`config.mk`:
```
export PLATFORM = asap7
export DESIGN_NAME = segundos
export DESIGN_NICKNAME = d
export VERILOG_FILES = /design/src/rtl/relogio_pkg.sv /design/src/rtl/prescaler.sv /design/src/rtl/segundos.sv
export SDC_FILE = /design/constraint.sdc
export NUM_CORES = 1
export LEC_CHECK = 0
export ABC_CLOCK_PERIOD_IN_PS = 790
export BUFFER_PORTS_ARGS = -buffer_cell BUFx3_ASAP7_75t_R
export CORE_MARGIN = 1.2
export CORE_UTILIZATION = 40
export CORNER = TC
export DETAILED_ROUTE_END_ITERATION = 10
export PLACE_DENSITY = 0.62
export SETUP_SLACK_MARGIN = 5.0
export SYNTH_ARGS = -nofsm -noshare
export SYNTH_HDL_FRONTEND = slang
export SYNTH_SLANG_ARGS = --single-unit
```
`constraint.sdc`:
```
# times in ps, capacitances in fF
create_clock -name clk_i -period 790 [get_ports clk_i]
set_clock_uncertainty 15 [all_clocks]
set_input_delay 237 -clock clk_i [delete_from_list [all_inputs] [get_ports clk_i]]
set_output_delay 237 -clock clk_i [all_outputs]
set_load 1 [all_outputs]
```
`src/rtl/relogio_pkg.sv`:
```
// relogio_pkg
//   Constants and types shared by the seconds, minutes and hours stages of
//   the clock datapath.
//   SEG_MAX   : last value of a seconds/minutes count (59)
//   SEG_W     : width of a seconds/minutes count (6 bits)
//   tempo_t   : one seconds/minutes value
//   clamp_seg : limits a loaded value to 0..SEG_MAX
package relogio_pkg;

  localparam int SEG_MAX = 59;
  localparam int SEG_W   = 6;

  typedef logic [SEG_W-1:0] tempo_t;

  localparam tempo_t SEG_MAX_T = tempo_t'(SEG_MAX);

  function automatic tempo_t clamp_seg(input tempo_t v);
    return (v > SEG_MAX_T) ? SEG_MAX_T : v;
  endfunction

endpackage

```
`src/rtl/prescaler.sv`:
```
// prescaler
//   Free-running divide-by-DIV counter that flags the last cycle of each
//   period. Also used by the blink/colon-flash logic.
//   clk_i  : system clock, rising edge
//   rstn_i : asynchronous active-low reset
//   en_i   : count enable; low holds the current phase
//   sclr_i : synchronous clear back to phase 0 (overrides en_i)
//   term_o : high when the counter sits on DIV-1 and en_i is high
module prescaler #(
  parameter int DIV = 4
) (
  input  logic clk_i,
  input  logic rstn_i,
  input  logic en_i,
  input  logic sclr_i,
  output logic term_o
);

  localparam int W = (DIV > 1) ? $clog2(DIV) : 1;
  localparam logic [W-1:0] LAST = W'(DIV - 1);

  logic [W-1:0] pre_q;

  // With DIV = 1, LAST is 0 and pre_q never leaves 0, so every enabled
  // cycle is terminal.
  assign term_o = en_i && (pre_q == LAST);

  always_ff @(posedge clk_i or negedge rstn_i) begin
    if (!rstn_i) begin
      pre_q <= '0;
    end else if (sclr_i) begin
      pre_q <= '0;
    end else if (en_i) begin
      pre_q <= (pre_q == LAST) ? '0 : pre_q + 1'b1;
    end
  end

endmodule

```
`src/rtl/segundos.sv`:
```
// segundos
//   Seconds stage of the clock datapath. Divides the system clock to a 1 Hz
//   tick and counts seconds 0..59, emitting a carry pulse on each 59->0 wrap
//   for the minutes counter.
//   clk_i      : system clock, rising edge
//   rstn_i     : asynchronous active-low reset
//   en_i       : run enable; low freezes prescaler and seconds
//   clr_i      : synchronous clear of seconds and prescaler (highest priority)
//   set_i      : synchronous load of set_val_i (clamped to 59)
//   set_val_i  : value to load
//   tick_o     : one-cycle pulse per elapsed second
//   alt_o      : one-cycle carry pulse on the 59->0 wrap
//   segundos_o : current seconds 0..59
module segundos
  import relogio_pkg::*;
#(
  parameter int CLK_FREQ = 50_000_000
) (
  input  logic             clk_i,
  input  logic             rstn_i,
  input  logic             en_i,
  input  logic             clr_i,
  input  logic             set_i,
  input  logic [SEG_W-1:0] set_val_i,
  output logic             tick_o,
  output logic             alt_o,
  output logic [SEG_W-1:0] segundos_o
);

  logic   term;
  tempo_t seg_q, seg_d;
  logic   tick_q, tick_d;
  logic   alt_q, alt_d;

  // Any clear or load restarts the second from phase 0.
  prescaler #(
    .DIV (CLK_FREQ)
  ) u_prescaler (
    .clk_i  (clk_i),
    .rstn_i (rstn_i),
    .en_i   (en_i),
    .sclr_i (clr_i | set_i),
    .term_o (term)
  );

  // clr > set > terminal tick; a tick landing on clr/set is dropped,
  // including its carry.
  always_comb begin
    seg_d  = seg_q;
    tick_d = 1'b0;
    alt_d  = 1'b0;
    if (clr_i) begin
      seg_d = '0;
    end else if (set_i) begin
      seg_d = clamp_seg(set_val_i);
    end else if (term) begin
      tick_d = 1'b1;
      if (seg_q == SEG_MAX_T) begin
        seg_d = '0;
        alt_d = 1'b1;
      end else begin
        seg_d = seg_q + 1'b1;
      end
    end
  end

  always_ff @(posedge clk_i or negedge rstn_i) begin
    if (!rstn_i) begin
      seg_q  <= '0;
      tick_q <= 1'b0;
      alt_q  <= 1'b0;
    end else begin
      seg_q  <= seg_d;
      tick_q <= tick_d;
      alt_q  <= alt_d;
    end
  end

  assign segundos_o = seg_q;
  assign tick_o     = tick_q;
  assign alt_o      = alt_q;

endmodule

```
Word-level counts from Yosys, hierarchy flattened
Index checks and enable logic that the tools add are counted.
{"block": "word_totals", "ff_bits": 34, "in_bits": 11, "output_inout_bits": 8, "elab_cells": 28}
{"block": "classes", "addsub": 2, "n_lt_le_gt_ge": 1, "n_eq_ne": 2, "mux": 15, "bitwise_logic": 1, "n_reduce_logical": 3}
{"operator": "2-to-1 mux 26 bit", "n": 3}
{"operator": "2-to-1 mux 6 bit", "n": 5}
{"operator": "adder 26 x 1 -> 26 bit, second input constant", "n": 1}
{"operator": "equality test 26 bit, second input constant", "n": 1}
{"operator": "2-to-1 mux 1 bit", "n": 7}
{"operator": "adder 6 x 1 -> 6 bit, second input constant", "n": 1}
{"operator": "equality test 6 bit, second input constant", "n": 1}
{"operator": "> comparator 6 bit, second input constant", "n": 1}
{"operator": "nonzero test 3 bit", "n": 1}
{"operator": "nonzero test 2 bit", "n": 1}
{"operator": "logical AND 1 bit", "n": 1}
{"operator": "bitwise OR 1 bit", "n": 1}

Longest topological paths before layout
{"block": "depth", "ltp_word": 5, "mapped_depth": 8, "depth_no_buf": 6}

By module
From an unflattened synthesis, not the netlist that was laid out.
{"block": "hier_totals", "cells_unflattened": 195, "area_unflattened_um2": 28.562}
{"mod": "prescaler", "n_inst": 1, "cells_each": 134, "area_each_um2": 20.893, "seq_area_each_um2": 9.856}
{"mod": "segundos", "n_inst": 1, "cells_each": 61, "area_each_um2": 7.669, "seq_area_each_um2": 3.033}

Worst setup path before layout
No wires, ideal clock.
{"block": "synth_timing", "path_kind": "input -> register", "from": "input set_i", "to": "register u_prescaler.pre_q[23]", "setup_ps": 18.7, "arrival_time_ps": 471.9, "required_ps": 756.3, "slack_ps": 284.4, "stages": 7, "n_path_buf": 1, "cell_sequence": "BUFx2 -> NOR2x1 -> AND2x2 -> OR4x1 -> OR3x1 -> XOR2x2 -> AND2x4"}
{"block": "synth_via", "elab_chain_len": 2, "word_cells_on_any_way": 3, "classes_between": "1 x mux; 1 x bitwise; 1 x reduce/logical"}
{"item": "start, declared", "line_no": "segundos.sv:23", "rtl": "input logic set_i,"}
{"item": "bitwise OR 1 bit (*)", "line_no": "segundos.sv:42", "rtl": ".sclr_i (clr_i | set_i),"}
{"item": "2-to-1 mux 26 bit or nonzero test 2 bit (tied branches)"}
{"item": "end signal, assigned", "line_no": "prescaler.sv:34", "rtl": "pre_q <= (pre_q == LAST) ? '0 : pre_q + 1'b1;"}
{"item": "end, declared", "line_no": "prescaler.sv:22", "rtl": "logic [W-1:0] pre_q;"}
Every way passes the cells marked *; elsewhere a longest branch is shown, timed or not.
A chain may end at the register's enable or synchronous reset.

Worst setup path after layout
Same ends and word-level chain as after synthesis.

==> out/results.md <==
| Quantity | Reported |
|:---|:---|
| Run status | finished, final reports clean |
| Startpoint types | input pin |
| Critical path fanouts, max | 18 |
| Clock network fraction of design power | 0.433 |
| Setup repair after global routing missed its margin | false |
| Drt first-iter violations | 87 |
| Number of nets at the end of the flow | 266 |
| Period utilisation layout | 0.622 |
| Overall global routing resource usage | 0.0553 |
| Overall die area | 119 um^2 |
| Clock Tree Buf Depth | 2 |
| Period minus WS final | 491 ps |
| First-pass GRT wire length | 886 um |
| Worst reg2reg path startpoint | u_prescaler.pre_q[0] |
| Critical path data arrival time | 513 ps |
| Dominant synthesized flop cell | DFFASRHQNx1 |
| Number of gates given a new drive strength after cts | 0 |
| Netlist area before placement | 28.9 um^2 |
| Number of buffers inserted by hold repair at cts | 0 |
| Relative slew margins | 0.603 |
| Count of nets left with antenna violations after detail routing | 0 |
| CTS tree | built |
| Final cell count without fillers | 316 |
| CTS sink cnt | 34 |
| Worst Reg-to-Reg Cells | 6 |
| Fraction of layout cells with a size suffix above 1 | 0.262 |
| Synthesized area per cell | 0.144 um^2 |
| Number of library cell types mapped by synthesis | 27 |
| Core region area | 68.2 um^2 |
| Vias in the first global route | 1896 |
| Detail-routed net length per standard cell | 1.61 um |
| End of the worst register-to-register path | u_prescaler.pre_q[23] |
| Post-CTS setup buffers | 0 |
| Cell depth of the worst hold path | 1 |
| Initial cell density of the core | 0.424 |
| Placed Cells incl. Taps | 308 |
| Max frequency | 2040 MHz |
| Flop and latch count out of synthesis | 34 |
| Final sum of negative setup slack | 0 ps |
| Startpoint of the most critical hold path | u_prescaler.pre_q[14] |
| Hold slack | 43.9 ps |
| Number of vias per cell after detailed routing | 6.28 |
| Worst slew pin tran | 127 ps |
| Gpl congestion | 0.531 |
| Total via count in the routed design | 1986 |
| Port buffer count | 18 |
| Combinational cell fraction of total power | 0.156 |
| Sequential power share | 0.411 |
| Number of rows in the core area | 30 |
| Final setup fails | 0 |
| Worst endpoint required time | 811 ps |
| Peak VDD IR | 0.709 mV |
| Fraction of registers with async set/reset | 1.00 |
| Fraction of power spent switching nets | 0.365 |
| Cell Int Power | 0.0000472 W |
| Slew Viols, Final | 0 |
| Maximum number of pins on one net before global-route repair | 35 |
| Width of the die | 10.9 um |
| Largest incremental delay on the critical path | 56 ps |
| CP Capture Type | flip-flop |
| Sw power | 0.0000272 W |
| WHS Endpoint | u_prescaler.pre_q[14] |
| Number of standard cells after synthesis | 201 |
| Worst-path cell chain | BUFx3 > NOR2x1 > AND2x2 > OR4x1 > OR3x1 > XOR2x2 > AND2x4 |
| Critical path class | in -> reg |
| Share of the yosys chip area belonging to registers | 0.446 |
| ANT cells | 0 |
| Detailed-route DRC error count | 0 |
| Worst-Skew Late Latency | 53 ps |
| Die Span Y | 10.9 um |
| Total leakage power | 23.1 nW |
| Max-cap violations | 0 |
| Clk slew on worst S/H paths | 36 ps |
| Post-detail-place hpwl | 385 um |
| H-tree lvl count | 2 |
| CP max stage cell | NOR2x1 |
| Number of buffers added by the clock tree synthesis step | 5 |
| Root buffer selected by CTS | BUFx2 |
| Overflow left after global routing | 0 |
| Min-Delay Path Class | reg -> reg |
| Ports placed on the boundary | 19 |
| Commonest non-fill, non-tap cells in the layout | DFFASRHQNx1, TIEHIx1, OR3x1 |
| Fin. Hold Viols | 0 |
| Setup slack, reg-to-reg | 410 ps |
| First-pass detailed-route iteration total | 4 |
| Synth Warn # | 1 |
| Power per unit of standard cell area | 2180 nW/um^2 |
| Detailed-route wire length | 509 um |
| Synthesis-to-layout area growth | 17.9% |
through the flow:
step / total power (W) / setup slack [ps] / util / cell area [um^2]
3_5_place_dp: 0.0000433 / 244 / 0.489 / 33.4
4_1_cts: 0.0000754 / 300 / 0.500 / 34.1
5_1_grt: 0.0000773 / 293 / 0.500 / 34.1
6_report: 0.0000745 / 299 / 0.500 / 34.1
3_3_place_gp: 0.0000433 / 247 / 0.489 / 33.4
2_1_floorplan: 0.0000392 / 284 / - / 30.4
synthesized netlist by cell type, types with 6 or more instances:
cell type / instances / area (um^2)
OR3x1: 20 / 1.75
OR4x1: 12 / 1.22
DFFASRHQNx1: 34 / 12.9
OR2x2: 11 / 0.962
OAI21x1: 8 / 0.933
AND3x1: 15 / 1.31
NAND2x1: 15 / 1.31
INVx1: 18 / 0.787
AO21x1: 8 / 0.700
AND2x2: 12 / 1.05
XOR2x2: 6 / 0.962
power by group through the flow:
stage	logic (W)	clock network [W]	registers (W)
after CTS	0.0000117	0.0000331	0.0000306
after detailed placement	0.0000117	0	0.0000317
final	0.0000116	0.0000322	0.0000306
after floorplan	0.00000773	0	0.0000315
after global placement	0.0000116	0	0.0000317
after global routing	0.0000124	0.0000342	0.0000307
routing by layer:
| layer | wire [um] | vias to the layer above | track usage |
|---|---|---|---|
| M7 | 0 | - | 0 |
| M6 | 0 | 0 | 0 |
| M5 | 15 | 0 | 0.0158 |
| M4 | 31 | 15 | 0.0193 |
| M3 | 245 | 70 | 0.107 |
| M2 | 218 | 1122 | 0.127 |
| M1 | - | 779 | - |
how the worst max path moves through the flow:
stage	end	slack (ps)	depth (start not counted)	from
after CTS	u_prescaler.pre_q[23]	300	7	set_i
after floorplan	u_prescaler.pre_q[23]	284	7	set_i
after detailed placement	u_prescaler.pre_q[23]	244	7	set_i
after global routing	u_prescaler.pre_q[23]	293	7	set_i
after global placement	u_prescaler.pre_q[23]	247	7	set_i
final	u_prescaler.pre_q[23]	299	7	set_i
cell families after synthesis:
kind of cell / synth area share
AO/OA/AOI/OAI: 0.124
XOR/XNOR: 0.0499
buffers and inverters: 0.0388
flip-flops: 0.446
other: 0.00151
AND/OR/NAND/NOR: 0.340
registers in the layout, summed over array words and instances (netlist names):
register,cells
alt_o,1
segundos_o,6
tick_o,1
u_prescaler.pre_q,26
worst max-delay path, delay by kind of cell:
| family | cells | cell delay [ps] |
|---|---|---|
| XOR/XNOR | 1 | 36 |
| buffers and inverters | 1 | 22 |
| AND/OR/NAND/NOR | 5 | 212 |
area by class of cell:
type / count / area, um^2
Inverter: 18 / 0.787
Tie cell: 34 / 1.49
Fill cell: 389 / 34.1
Tap cell: 60 / 1.75
Timing Repair Buffer: 18 / 1.57
Multi-Input combinational cell: 144 / 14.9
Clock buffer: 6 / 0.569
Sequential cell: 34 / 12.9
Clock inverter: 2 / 0.190
(Power assumes the default switching activity.)
